**config.mk**
```make
export PLATFORM = asap7
export DESIGN_NAME = bitty_control_unit_flat
export DESIGN_NICKNAME = d
export VERILOG_FILES = /design/src/rtl/bitty_pkg.sv /design/src/rtl/bitty_control_unit_if.sv /design/src/rtl/bitty_watchdog.sv /design/src/rtl/bitty_control_unit.sv /design/src/flat_wrapper.sv
export SDC_FILE = /design/constraint.sdc
export NUM_CORES = 1
export LEC_CHECK = 0
export ABC_CLOCK_PERIOD_IN_PS = 400
export BUFFER_PORTS_ARGS = -buffer_cell BUFx4_ASAP7_75t_R
export CORE_UTILIZATION = 40
export CORNER = BC
export DETAILED_ROUTE_END_ITERATION = 8
export PLACE_DENSITY_LB_ADDON = 0.05
export SYNTH_ARGS = -nofsm -noshare
export SYNTH_HDL_FRONTEND = slang
export SYNTH_HIERARCHICAL = 1
export SYNTH_MINIMUM_KEEP_SIZE = 0
export SYNTH_SLANG_ARGS = --single-unit
```
**constraint.sdc**
```tcl
# times in ps, capacitances in fF
create_clock -name clk -period 400 [get_ports clk]
set_clock_uncertainty 5 [all_clocks]
set_input_delay 20 -clock clk [delete_from_list [all_inputs] [get_ports clk]]
set_output_delay 20 -clock clk [all_outputs]
set_load 10 [all_outputs]
```
**src/rtl/bitty_pkg.sv**
```systemverilog
// rtl/bitty_pkg.sv - shared state/format encodings and instruction decode for the Bitty control unit
package bitty_pkg;

  typedef enum logic [2:0] {
    IDLE   = 3'd0,
    FETCH  = 3'd1,
    LATCH  = 3'd2,
    DECODE = 3'd3,
    EXEC   = 3'd4,
    MEM    = 3'd5,
    WB     = 3'd6,
    HALT   = 3'd7
  } state_t;

  typedef enum logic [1:0] {
    FMT_ALU_R  = 2'b00,
    FMT_ALU_I  = 2'b01,
    FMT_BRANCH = 2'b10,
    FMT_LDST   = 2'b11
  } fmt_t;

  localparam logic [15:0] HALT_WORD = 16'hFFFF;

  typedef struct packed {
    logic is_halt;
    logic is_alu;
    logic is_branch;
    logic is_ldst;
    logic is_load;
  } dec_t;

  // HALT_WORD overrides its format bits, so every class is masked by is_halt.
  function automatic dec_t decode_ir(input logic [15:0] word);
    dec_t d;
    fmt_t f;
    f           = fmt_t'(word[1:0]);
    d.is_halt   = (word == HALT_WORD);
    d.is_alu    = !d.is_halt && ((f == FMT_ALU_R) || (f == FMT_ALU_I));
    d.is_branch = !d.is_halt && (f == FMT_BRANCH);
    d.is_ldst   = !d.is_halt && (f == FMT_LDST);
    d.is_load   = d.is_ldst && !word[2];
    return d;
  endfunction

endpackage

```
**src/rtl/bitty_control_unit_if.sv**
```systemverilog
// rtl/bitty_control_unit_if.sv - datapath-facing signals of the Bitty control unit
interface bitty_control_unit_if;
  logic        run;
  logic [15:0] mem_data;
  logic        alu_done;
  logic        lsu_done;
  logic [15:0] ir;
  logic        en_pc;
  logic        alu_start;
  logic        lsu_start;
  logic        en_rx;
  logic        en_last_result;
  logic [2:0]  state;
  logic        halted;
  logic        fault;
  logic [15:0] retired;

  modport master (
    input  run, mem_data, alu_done, lsu_done,
    output ir, en_pc, alu_start, lsu_start, en_rx, en_last_result,
           state, halted, fault, retired
  );

  modport slave (
    output run, mem_data, alu_done, lsu_done,
    input  ir, en_pc, alu_start, lsu_start, en_rx, en_last_result,
           state, halted, fault, retired
  );
endinterface

```
**src/rtl/bitty_watchdog.sv**
```systemverilog
// rtl/bitty_watchdog.sv - saturating 8-bit wait counter; expired flags the last allowed wait cycle
module bitty_watchdog #(
  parameter int TIMEOUT_CYCLES = 15
) (
  input  logic clk,
  input  logic reset,
  input  logic clear,
  input  logic enable,
  output logic expired
);

  localparam logic [7:0] LIMIT = 8'(TIMEOUT_CYCLES - 1);

  logic [7:0] count;

  always_ff @(posedge clk or negedge reset) begin
    if (!reset) begin
      count <= '0;
    end else if (clear) begin
      count <= '0;
    end else if (enable && (count != 8'hFF)) begin
      count <= count + 8'd1;
    end
  end

  // count holds the number of wait cycles already spent, so this is the final one.
  assign expired = enable && (count >= LIMIT);

endmodule

```
**src/rtl/bitty_control_unit.sv**
```systemverilog
// rtl/bitty_control_unit.sv - multi-cycle fetch/decode/execute/writeback sequencer; BITTY_SINGLE_STEP_EN adds a step input
module bitty_control_unit
  import bitty_pkg::*;
#(
  parameter int TIMEOUT_CYCLES = 15
) (
  input  logic clk,
  input  logic reset,
`ifdef BITTY_SINGLE_STEP_EN
  input  logic step,
`endif
  bitty_control_unit_if.master bus
);

  state_t      state_q, state_d;
  logic [15:0] ir_q;
  logic [15:0] retired_q;
  logic        halted_q;
  logic        fault_q;
  dec_t        dec;
  logic        wd_expired;
  logic        timeout;
  logic        retire;
  logic        go;
  state_t      after_retire;

  assign dec    = decode_ir(ir_q);
  assign retire = ((state_q == DECODE) && dec.is_branch) || (state_q == WB);

`ifdef BITTY_SINGLE_STEP_EN
  assign go           = bus.run && step;
  assign after_retire = IDLE;
`else
  assign go           = bus.run;
  assign after_retire = bus.run ? FETCH : IDLE;
`endif

  bitty_watchdog #(
    .TIMEOUT_CYCLES(TIMEOUT_CYCLES)
  ) u_watchdog (
    .clk    (clk),
    .reset  (reset),
    .clear  (state_q == DECODE),
    .enable ((state_q == EXEC) || (state_q == MEM)),
    .expired(wd_expired)
  );

  always_ff @(posedge clk or negedge reset) begin
    if (!reset) begin
      state_q   <= IDLE;
      ir_q      <= '0;
      retired_q <= '0;
      halted_q  <= 1'b0;
      fault_q   <= 1'b0;
    end else begin
      state_q <= state_d;
      if (state_q == LATCH) ir_q <= bus.mem_data;
      if (retire) retired_q <= retired_q + 16'd1;
      if (state_d == HALT) halted_q <= 1'b1;
      if (timeout) fault_q <= 1'b1;
    end
  end

  // A done in the expiry cycle wins over the watchdog.
  always_comb begin
    state_d = state_q;
    timeout = 1'b0;
    case (state_q)
      IDLE:   if (go) state_d = FETCH;
      FETCH:  state_d = LATCH;
      LATCH:  state_d = DECODE;
      DECODE: begin
        if (dec.is_halt)        state_d = HALT;
        else if (dec.is_branch) state_d = after_retire;
        else if (dec.is_alu)    state_d = EXEC;
        else                    state_d = MEM;
      end
      EXEC: begin
        if (bus.alu_done) begin
          state_d = WB;
        end else if (wd_expired) begin
          state_d = HALT;
          timeout = 1'b1;
        end
      end
      MEM: begin
        if (bus.lsu_done) begin
          state_d = WB;
        end else if (wd_expired) begin
          state_d = HALT;
          timeout = 1'b1;
        end
      end
      WB:      state_d = after_retire;
      HALT:    state_d = HALT;
      default: state_d = IDLE;
    endcase
  end

  assign bus.ir             = ir_q;
  assign bus.en_pc          = retire;
  assign bus.alu_start      = (state_q == DECODE) && dec.is_alu;
  assign bus.lsu_start      = (state_q == DECODE) && dec.is_ldst;
  assign bus.en_rx          = (state_q == WB) && (dec.is_alu || dec.is_load);
  assign bus.en_last_result = (state_q == WB) && dec.is_alu;
  assign bus.state          = state_q;
  assign bus.halted         = halted_q;
  assign bus.fault          = fault_q;
  assign bus.retired        = retired_q;

endmodule

```
**src/flat_wrapper.sv**
```systemverilog
// flat-port wrapper written by rule: the top's interface ports become plain ports
module bitty_control_unit_flat import bitty_pkg::*;
#(
  parameter int TIMEOUT_CYCLES = 15
)
  (clk, reset, bus_run, bus_mem_data, bus_alu_done, bus_lsu_done, bus_ir, bus_en_pc, bus_alu_start, bus_lsu_start, bus_en_rx, bus_en_last_result, bus_state, bus_halted, bus_fault, bus_retired);
  bitty_control_unit_if bus_i ();
  input  logic clk;
  input  logic reset;
  input wire logic [$bits(bus_i.run)-1:0] bus_run;
  input wire logic [$bits(bus_i.mem_data)-1:0] bus_mem_data;
  input wire logic [$bits(bus_i.alu_done)-1:0] bus_alu_done;
  input wire logic [$bits(bus_i.lsu_done)-1:0] bus_lsu_done;
  output wire logic [$bits(bus_i.ir)-1:0] bus_ir;
  output wire logic [$bits(bus_i.en_pc)-1:0] bus_en_pc;
  output wire logic [$bits(bus_i.alu_start)-1:0] bus_alu_start;
  output wire logic [$bits(bus_i.lsu_start)-1:0] bus_lsu_start;
  output wire logic [$bits(bus_i.en_rx)-1:0] bus_en_rx;
  output wire logic [$bits(bus_i.en_last_result)-1:0] bus_en_last_result;
  output wire logic [$bits(bus_i.state)-1:0] bus_state;
  output wire logic [$bits(bus_i.halted)-1:0] bus_halted;
  output wire logic [$bits(bus_i.fault)-1:0] bus_fault;
  output wire logic [$bits(bus_i.retired)-1:0] bus_retired;
  assign bus_i.run = bus_run;
  assign bus_i.mem_data = bus_mem_data;
  assign bus_i.alu_done = bus_alu_done;
  assign bus_i.lsu_done = bus_lsu_done;
  assign bus_ir = bus_i.ir;
  assign bus_en_pc = bus_i.en_pc;
  assign bus_alu_start = bus_i.alu_start;
  assign bus_lsu_start = bus_i.lsu_start;
  assign bus_en_rx = bus_i.en_rx;
  assign bus_en_last_result = bus_i.en_last_result;
  assign bus_state = bus_i.state;
  assign bus_halted = bus_i.halted;
  assign bus_fault = bus_i.fault;
  assign bus_retired = bus_i.retired;
  bitty_control_unit #(.TIMEOUT_CYCLES(TIMEOUT_CYCLES)) u_core (.clk(clk), .reset(reset), .bus(bus_i));
endmodule
```
==> reports/metrics.yaml, run 1 <==
placement:
  dpl_cell_area_um2: 43.5
  preCtsSetupSlack_ps: 155
  port_buffers: 62
  placed_cells: 399
  hpwl_um: 483
  place.gp.congestion: 0.530
detailed_routing:
  drtIter0Drc: 58
  wl_m3_um: 318
  ant_nets: 0
  vias_per_cell: 5.67
  wire_per_inst_um: 1.55
  m2Wirelength_um: 270
  routed_wl_um: 685
  drcViolationCount: 0
  num_vias: 2504
  first_pass_iters: 2
  wl_m4_um: 63
cells_and_area:
  instances_no_fill: 442
  antenna_cells: 0
  final_util_pct: 55.2
  area_delta_synth_final_pct: 36.2
  drive_gt1_share_pct: 39.6
  fin_area_um2: 46.8
  nets: 394
global_route:
  grt_start_max_net_pins: 38
  grt_pass1_vias: 2383
  grt_pass1_wl_um: 1100
  grt_overflow: 0
  grtUsageTotal_pct: 6.82
critical_path:
  start_kind: "flip-flop"
  path_max_fanout: 9
  cp.arrival_ps: 252
  crit_type: "reg2out"
  crit_slowest_cell: "DFFASRHQNx1"
  max_stage_delay_ps: 70
  critPathCaptureType: "primary output"
  cp.required_ps: 375
  critical_path.cell_chain: "INVx2 > AND3x1 > OAI21x1 > OR3x1 > INVx1 > BUFx4"
timing:
  finalCritPeriodShare_pct: 69.4
  tns_ps: 0
  finalSetupViolCount: 0
  finalWorstSetupSlack_ps: 123
  finalHoldViolations: 0
  grt_setup_unrepaired: "false"
  fmax_mhz: 3600
  tightest_slew_ps: 192
  slew_headroom_pct: 39.9
  slew_violations: 0
  fin_crit_ps: 277
clock_tree:
  cts_tree: "built"
  clkSinkCount: 45
  insertion_delay_ps: 41
  clockRootBuffer: "BUFx2"
  cts.clk_slew.worst_paths_ps: 30
  cts_made_buffers: 5
  htreeDepth: 2
  clockBufferDepth: 2
floorplan:
  rows: 34
  core_area_um2: 84.8
  die_area_um2: 127
  dieHeight_um: 11.3
  io_pins: 63
  start_util_pct: 40.5
  fp.dieW_um: 11.3
power:
  p_leak_nw: 23.2
  peakVddDrop_v: 0.00534
  p_per_area_mw_per_mm2: 19600
hold_path:
  hold_path.class: "in2async"
logic_synthesis:
  avgSynthCellArea_um2: 0.145
  synth_ff_type: "DFFASRHQNx1"
  yosysWarnings: 34
  async_flop_share_pct: 100
  syn_inst: 236
  ys_seq_area_share_pct: 49.7
  synth_cell_types: 35
  synth-seq-cells: 45
  synth_area_um2: 34.3
run_status:
  status: "completed"
job:
  maxCapViolCount: 0
[synth_stat cells, types with 3 or more instances]
| cell | number | area [um2] |
|---|---|---|
| XNOR2x1 | 6 | 1.05 |
| OR5x1 | 6 | 0.700 |
| OR3x1 | 8 | 0.700 |
| AO21x1 | 21 | 1.84 |
| AND2x2 | 6 | 0.525 |
| DFFASRHQNx1 | 45 | 17.1 |
| INVx1 | 44 | 1.92 |
| NOR2x1 | 22 | 1.92 |
| BUFx2 | 6 | 0.437 |
| AND3x1 | 5 | 0.437 |
| OR4x1 | 5 | 0.510 |
| OA21x2 | 8 | 0.816 |
| OAI21x1 | 3 | 0.350 |
| OA211x2 | 7 | 0.816 |
| AND4x1 | 3 | 0.306 |
| BUFx6f | 3 | 0.437 |
| XNOR2x2 | 9 | 1.44 |
| NAND2x1 | 6 | 0.525 |
[final timing paths]
path                                              from                      to  slack [ps]  depth (start not counted)
worst max-delay path               u_core/bus.state[0]           bus_lsu_start         123                          6
worst min-delay path                             reset       u_core/bus.ir[11]           5                          4
worst max register to register     u_core/bus.state[2]  u_core/bus.retired[15]         149                          6
worst min register to register  u_core/bus.retired[15]  u_core/bus.retired[15]          37                          2
max in group asynchronous                        reset   u_core/bus.retired[5]         307                          5
min in group clk                       bus_mem_data[2]        u_core/bus.ir[2]           6                          3
[area by class of cell]
cell class                 count  area, um2
sequential                    45       17.1
tap                           68       1.98
multi-input combinational    131       13.9
clock inverter                 1     0.0729
fill                         489       38.0
tie                           45       1.97
timing repair buffer          97       8.88
inverter                      48       2.26
clock buffer                   7      0.612
[report_power, final]
| part | switching [W] | internal, W | total, W |
|---|---|---|---|
| clock network | 0.0000555 | 0.0000329 | 0.0000884 |
| registers | 0.0000747 | 0.000214 | 0.000289 |
| logic | 0.000324 | 0.000216 | 0.000540 |
| total | 0.000454 | 0.000463 | 0.000917 |
[what timing repair did]
item	4_1_cts	5_1_grt
setup buffers	0	0
hold buffers	27	8
resized for setup	0	0
endpoints found under the hold margin	61	8
[sequential cells by signal, indices dropped and copies added, names as in the netlist]
register,cells
u_core/bus.fault,1
u_core/bus.state,3
u_core/bus.ir,16
u_core/bus.halted,1
u_core/bus.retired,16
u_core/u_watchdog/count,8
[per-stage QoR]
stage          power (W)  hold WS [ps]
5_1_grt         0.000946          3.85
2_1_floorplan   0.000717         -1.90
3_3_place_gp    0.000826          32.2
3_5_place_dp    0.000828          32.7
4_1_cts         0.000921        0.0326
6_report        0.000917          5.05
[cell families after synthesis]
group                     share of synthesized area, %
DFF                                               49.7
AOI/OAI and AO/OA                                 13.0
buffers and inverters                             9.47
and+or+nand+nor                                   20.3
xor gates and xnor gates                          7.26
other                                            0.255
[critical path: cells and delay by family (launching register included)]
| family | cells | cell delay (ps) |
|---|---|---|
| DFF | 1 | 70 |
| AOI/OAI and AO/OA | 1 | 19 |
| and+or+nand+nor | 2 | 67 |
| buffers and inverters | 3 | 52 |
[layer usage]
layer  up-vias  GRT usage [%]  part of all wire (%)
M1         976              -                     -
M2        1377           15.4                    39
M3         118           12.9                    46
M4          33           2.52                   9.2
M5           0           2.88                   4.8
M6           0              0                     0
M7           -              0                     0
[layout by cell type, fill, tap and decap left out, types with 2 or more instances in the layout]
master	instances
NOR2x1	22
TIEHIx1	45
NOR3x1	2
INVx3	2
OR2x2	2
AOI21x1	2
NAND2x1	6
OA211x2	7
BUFx4	62
INVx1	44
AND3x1	5
OA21x2	8
XNOR2x1	6
DFFASRHQNx1	45
AND2x2	6
OR3x1	8
OR4x1	5
BUFx2	41
XNOR2x2	9
OR4x2	2
AND4x1	3
OAI21x1	3
AO21x1	21
OR5x1	6
INVx2	2
Note: power is estimated with default switching activity, not from simulation.
==> run 2: changes to the inputs <==
--- a/config.mk
+++ b/config.mk
@@ -5,7 +5,7 @@
 export SDC_FILE = /design/constraint.sdc
 export NUM_CORES = 1
 export LEC_CHECK = 0
-export ABC_CLOCK_PERIOD_IN_PS = 400
+export ABC_CLOCK_PERIOD_IN_PS = 240
 export BUFFER_PORTS_ARGS = -buffer_cell BUFx4_ASAP7_75t_R
 export CORE_UTILIZATION = 40
 export CORNER = BC
==> constraint.sdc (replaced) <==
# times in ps, capacitances in fF
create_clock -name clk -period 240 [get_ports clk]
set_clock_uncertainty 5 [all_clocks]
set_input_delay 12 -clock clk [delete_from_list [all_inputs] [get_ports clk]]
set_output_delay 12 -clock clk [all_outputs]
set_load 10 [all_outputs]
==> run 2 against run 1 <==
  * Via count is 2.4% higher
  * Largest power group unchanged
  * Worst hold slack worse by 0.50 ps
  * Sequential share of layout area shrank 1.3 points
==> reports/metrics.yaml, run 2 (synthesis gave the netlist of run 1 again) <==
timing:
  tns_ps: 0  # unchanged
  slew_headroom_pct: 51.7  # +12 points
  slew_violations: 0  # unchanged
  finalCritPeriodShare_pct: 96.4
  grt_setup_unrepaired: "false"
  fmax_mhz: 4320
  fin_crit_ps: 231
  finalSetupViolCount: 0  # unchanged
  finalHoldViolations: 0  # unchanged
  tightest_slew_ps: 155  # -37.8 ps
detailed_routing:
  routed_wl_um: 674  # -1.6%
  wire_per_inst_um: 1.47  # -5.5%
  wl_m4_um: 64  # +1.6%
  first_pass_iters: 3  # +1
  highest_layer: "M5"
  drtIter0Drc: 38  # -34%
  m2Wirelength_um: 256  # -5.2%
  num_vias: 2564  # +2.4%
  wl_m3_um: 322  # +1.3%
  ant_nets: 0  # unchanged
  vias_per_cell: 5.57  # -1.6%
  drcViolationCount: 0  # unchanged
hold_path:
  hold_path.class: "in2reg"
critical_path:
  crit_slowest_cell: "DFFASRHQNx1"
  critPathCaptureType: "flip-flop"
  cp.required_ps: 263  # -112 ps
  critical_path.cell_chain: "BUFx3 > INVx3 > OR4x1 > AO21x2 > BUFx3 > OR2x4 > OR3x1 > XNOR2x2"
  cp.arrival_ps: 255  # +2 ps
  crit_type: "reg2reg"
  start_kind: "flip-flop"
  crit_top_cell: "BUFx3"
  path_max_fanout: 5  # -4
  max_stage_delay_ps: 56  # -14 ps
floorplan:
  start_util_pct: 40.5  # unchanged
  fp.dieW_um: 11.3  # unchanged
  rows: 34  # unchanged
  io_pins: 63  # unchanged
  die_area_um2: 127  # unchanged
  dieHeight_um: 11.3  # unchanged
  core_area_um2: 84.8  # unchanged
placement:
  placed_cells: 408  # +2.3%
  port_buffers: 62  # unchanged
  place.gp.congestion: 0.527  # -0.55%
  hpwl_um: 493  # +2.1%
  dpl_cell_area_um2: 44.4  # +1.9%
clock_tree:
  clkSinkCount: 45  # unchanged
  cts_tree: "built"
  clockRootBuffer: "BUFx2"
  cts.clk_slew.worst_paths_ps: 31  # about the same
  htreeDepth: 2  # unchanged
  clockBufferDepth: 2  # unchanged
  insertion_delay_ps: 41  # about the same
  cts_made_buffers: 5  # unchanged
global_route:
  grtUsageTotal_pct: 6.73  # -0.084 points
  grt_overflow: 0  # unchanged
  grt_pass1_wl_um: 1110  # +0.45%
  grt_pass1_vias: 2492  # +4.6%
  grt_start_max_net_pins: 46  # +21%
cells_and_area:
  nets: 413  # +4.8%
  area_delta_synth_final_pct: 41.2
  fin_area_um2: 48.5  # +3.6%
  drive_gt1_share_pct: 42.9  # +3.3 points
  antenna_cells: 0  # unchanged
  mostFrequentLayoutCell: "BUFx4"
  instances_no_fill: 460  # +4.1%
  layout_common_cells: "BUFx4 (60), DFFASRHQNx1 (45), TIEHIx1 (45)"
power:
  peakVddDrop_v: 0.00907  # +70%
  p_leak_nw: 24.8  # +6.8%
  totalPowerFinal_w: 0.00160  # +75%
  p_per_area_mw_per_mm2: 33100  # +69%
job:
  maxCapViolCount: 0  # unchanged
run_status:
  status: "completed"
## run 2: cell types whose count changed in the layout (fill, tap and decap cells not counted), sizes merged
cell / change
BUF: +18
## run 2: critical path, delay by kind of cell (launching register included)
kind                      cells  cell delay [ps]
AOI/OAI and AO/OA             1               19
xor gates and xnor gates      1               22
buffers and inverters         3               42
DFF                           1               56
and+or+nand+nor               3               74
## run 2: per-stage QoR
step / worst slack [ps] / hold WS, ps / util, %
2_1_floorplan: 8.98 / -9.90 / -
3_3_place_gp: 21.1 / 24.4 / 52.4
3_5_place_dp: 19.5 / 24.5 / 52.4
4_1_cts: 0.533 / 3.30 / 56.5
5_1_grt: 0.700 / 1.87 / 57.2
6_report: 8.68 / 4.55 / 57.2
## run 2: final cells by class
cell class | count | area (um2)
multi-input cells | 131 | 14.0
tie cells | 45 | 1.97
flip-flops and latches | 45 | 17.1
clock inverters | 1 | 0.0875
well taps | 68 | 1.98
repair buffers | 116 | 10.6
inverters | 48 | 2.26
fillers | 504 | 36.3
clock buffers | 6 | 0.539
## run 2: power breakdown
part	internal (W)	total [W]	switching, W
sequential	0.000356	0.000451	0.0000940
clock	0.0000500	0.000143	0.0000928
combinational	0.000423	0.00101	0.000588
## run 2: path summary, 6_finish.rpt
kind / from / endpoint / slack, ps / depth (start not counted)
setup / recovery: u_core/bus.ir[0] / u_core/bus.retired[6] / 9 / 8
hold / removal: bus_mem_data[4] / u_core/bus.ir[4] / 5 / 4
setup reg to reg: u_core/bus.ir[0] / u_core/bus.retired[6] / 9 / 8
hold reg to reg: u_core/bus.retired[15] / u_core/bus.retired[15] / 37 / 2
max in group asynchronous: reset / u_core/u_watchdog/count[2] / 181 / 3
min in group asynchronous: reset / u_core/bus.halted / 12 / 3
## run 2: repair_timing
item	4_1_cts	5_1_grt
endpoints found under the setup margin	2	5
endpoints found under the hold margin	62	0
hold buffers	36	0
gates resized for setup	0	4
setup buffers	4	6
cloned	0	0
## run 2: metal layers
metal / up-vias / global-route usage, %
M7: - / 0
M6: 0 / 0
M5: 0 / 2.35
M4: 34 / 2.62
M3: 132 / 12.8
M2: 1385 / 15.4
M1: 1013 / -
==> run 3: changes to the inputs <==
--- a/config.mk
+++ b/config.mk
@@ -11,6 +11,7 @@
 export CORNER = BC
 export DETAILED_ROUTE_END_ITERATION = 8
 export PLACE_DENSITY_LB_ADDON = 0.05
+export REMOVE_ABC_BUFFERS = 1
 export SYNTH_ARGS = -nofsm -noshare
 export SYNTH_HDL_FRONTEND = slang
 export SYNTH_HIERARCHICAL = 1
==> run 3 against run 2 <==
  * Worst hold slack improved by 0.86 ps
  * Worst setup slack got worse by 1.1 ps
  * Core utilization decreased by 0.15 points
  * Sequential power about the same
  * Combinational power about the same
  * Total power increased by 0.99%
  * Sequential share of layout area increased by 0.095 points
==> reports/metrics.yaml, run 3 (synthesis gave the netlist of run 1 again) <==
run_status:
  status: "completed"
cells_and_area:
  instances_no_fill: 457  # -0.65%
  nFillCells: 509  # +0.99%
  nets: 409  # -0.97%
  layout_common_cells: "BUFx4 (62), DFFASRHQNx1 (45), TIEHIx1 (45)"
  area_delta_synth_final_pct: 40.8
  drive_gt1_share_pct: 41.9  # -0.95 points
  antenna_cells: 0  # unchanged
  mostFrequentLayoutCell: "BUFx4"
critical_path:
  start_kind: "flip-flop"
  crit_type: "reg2out"
  critPathCaptureType: "primary output"
  rrSetupSlack_ps: 8  # about the same
  cp.required_ps: 223  # -40 ps
  regToRegStartpoint: "u_core/bus.ir[0]"
  crit_start: "u_core/bus.ir[3]"
  worst-r2r-cell-count: 7  # -1
  r2r_end: "u_core/bus.retired[11]"
  endpoint: "bus_lsu_start"
  path_max_fanout: 3  # -2
  cp.arrival_ps: 215  # -39 ps
hold_path:
  hp-start: "bus_mem_data[7]"
  hold_path.class: "in2reg"
timing:
  fin_crit_ps: 232  # +1.07 ps
  tightest_slew_ps: 153  # -1.99 ps
  slew_violations: 0  # unchanged
  finalHoldViolations: 0  # unchanged
  finalHoldWorstSlack_ps: 5.41  # +0.859 ps
  finalCritPeriodShare_pct: 96.8  # +0.44 points
  slew_headroom_pct: 52.3  # +0.62 points
  finalSetupViolCount: 0  # unchanged
  fmax_mhz: 4300  # -0.46%
global_route:
  grt_pass1_vias: 2489  # -0.12%
  grt_start_max_net_pins: 46  # unchanged
  grt_pass1_wl_um: 1130  # +2.2%
  grtUsageTotal_pct: 6.89  # +0.16 points
  grt_overflow: 0  # unchanged
floorplan:
  start_util_pct: 40.5  # unchanged
  dieHeight_um: 11.3  # unchanged
  io_pins: 63  # unchanged
  die_area_um2: 127  # unchanged
  fp.dieW_um: 11.3  # unchanged
  rows: 34  # unchanged
  core_area_um2: 84.8  # unchanged
clock_tree:
  clockBufferDepth: 2  # unchanged
  cts.clk_slew.worst_paths_ps: 30  # about the same
  cts_resized: 0  # unchanged
  insertion_delay_ps: 40  # about the same
  cts_made_buffers: 5  # unchanged
  clockRootBuffer: "BUFx2"
  htreeDepth: 2  # unchanged
  clkSinkCount: 45  # unchanged
  cts_tree: "built"
placement:
  placed_cells: 408  # unchanged
  place.gp.congestion: 0.540  # +2.5%
  port_buffers: 62  # unchanged
  hpwl_um: 511  # +3.5%
detailed_routing:
  vias_per_cell: 5.53  # -0.80%
  drcViolationCount: 0  # unchanged
  routed_wl_um: 685  # +1.6%
  num_vias: 2527  # -1.4%
  drtIter0Drc: 89  # +130%
  first_pass_iters: 2  # -1
  wire_per_inst_um: 1.50  # +2.3%
  ant_nets: 0  # unchanged
power:
  peakVddDrop_v: 0.00814  # -10%
  totalPowerFinal_w: 0.00162  # +0.99%
  p_per_area_mw_per_mm2: 33500  # +1.3%
  p_leak_nw: 24.7  # -0.30%
job:
  maxCapViolCount: 0  # unchanged
[run 3: cell count changes in the layout (fill, tap and decap cells not counted), sizes merged]
cell and change:
BUF -2, INV -1
[run 3: power breakdown]
part           total (W)  switching [W]  internal, W
Combinational   0.000990       0.000585     0.000405
Sequential      0.000451      0.0000943     0.000356
Clock           0.000179      0.0000887    0.0000900
Total            0.00162       0.000768     0.000852
[run 3: timing repair]
item	in CTS	in global routing
hold buffers	36	0
setup endpoints to repair	1	7
setup buffers	1	5
hold endpoints to repair	62	0
[run 3: metal layers]
| metal | wire length (um) | track usage [%] |
|---|---|---|
| M7 | 0 | 0 |
| M6 | 0 | 0 |
| M5 | 27 | 1.94 |
| M3 | 338 | 13.9 |
| M2 | 265 | 15.3 |
| M4 | 53 | 2.68 |
[run 3: worst min-delay path by stage]
stage                              endpoint  slack (ps)  cells after the start
after global placement    u_core/bus.ir[15]          25                      1
after floorplan            u_core/bus.fault         -10                      0
after detailed placement  u_core/bus.ir[15]          24                      1
after global routing       u_core/bus.ir[7]           2                      4
after CTS                  u_core/bus.ir[7]           4                      4
final                      u_core/bus.ir[7]           5                      4
[run 3: stage by stage]
stage                     util (%)  TNS (ps)  area (um2)  setup slack (ps)
after floorplan                  -     -6.95        35.2             -3.24
after global placement        52.4         0        44.4              21.6
after detailed placement      52.4         0        44.4              18.5
after CTS                     56.5         0        47.9              2.40
after global routing          57.0     -1.46        48.3             -1.46
final                         57.0         0        48.3              7.61
[run 3: cell type report]
cell class | instances | area (um2) | share of cell area [%]
Tap cell | 68 | 1.98 | 4.10
Sequential cell | 45 | 17.1 | 35.3
Tie cell | 45 | 1.97 | 4.07
Clock buffer | 8 | 0.904 | 1.87
Multi-Input combinational cell | 131 | 13.9 | 28.8
Timing Repair Buffer | 112 | 10.2 | 21.2
Inverter | 48 | 2.26 | 4.67
[run 3: critical path, cell delays in order, from the launching register on]
cell,delay (ps)
DFFASRHQNx1,52
OR4x1,30
OR5x1,36
OAI21x1,12
OR3x1,14
INVx1,5
BUFx4,25
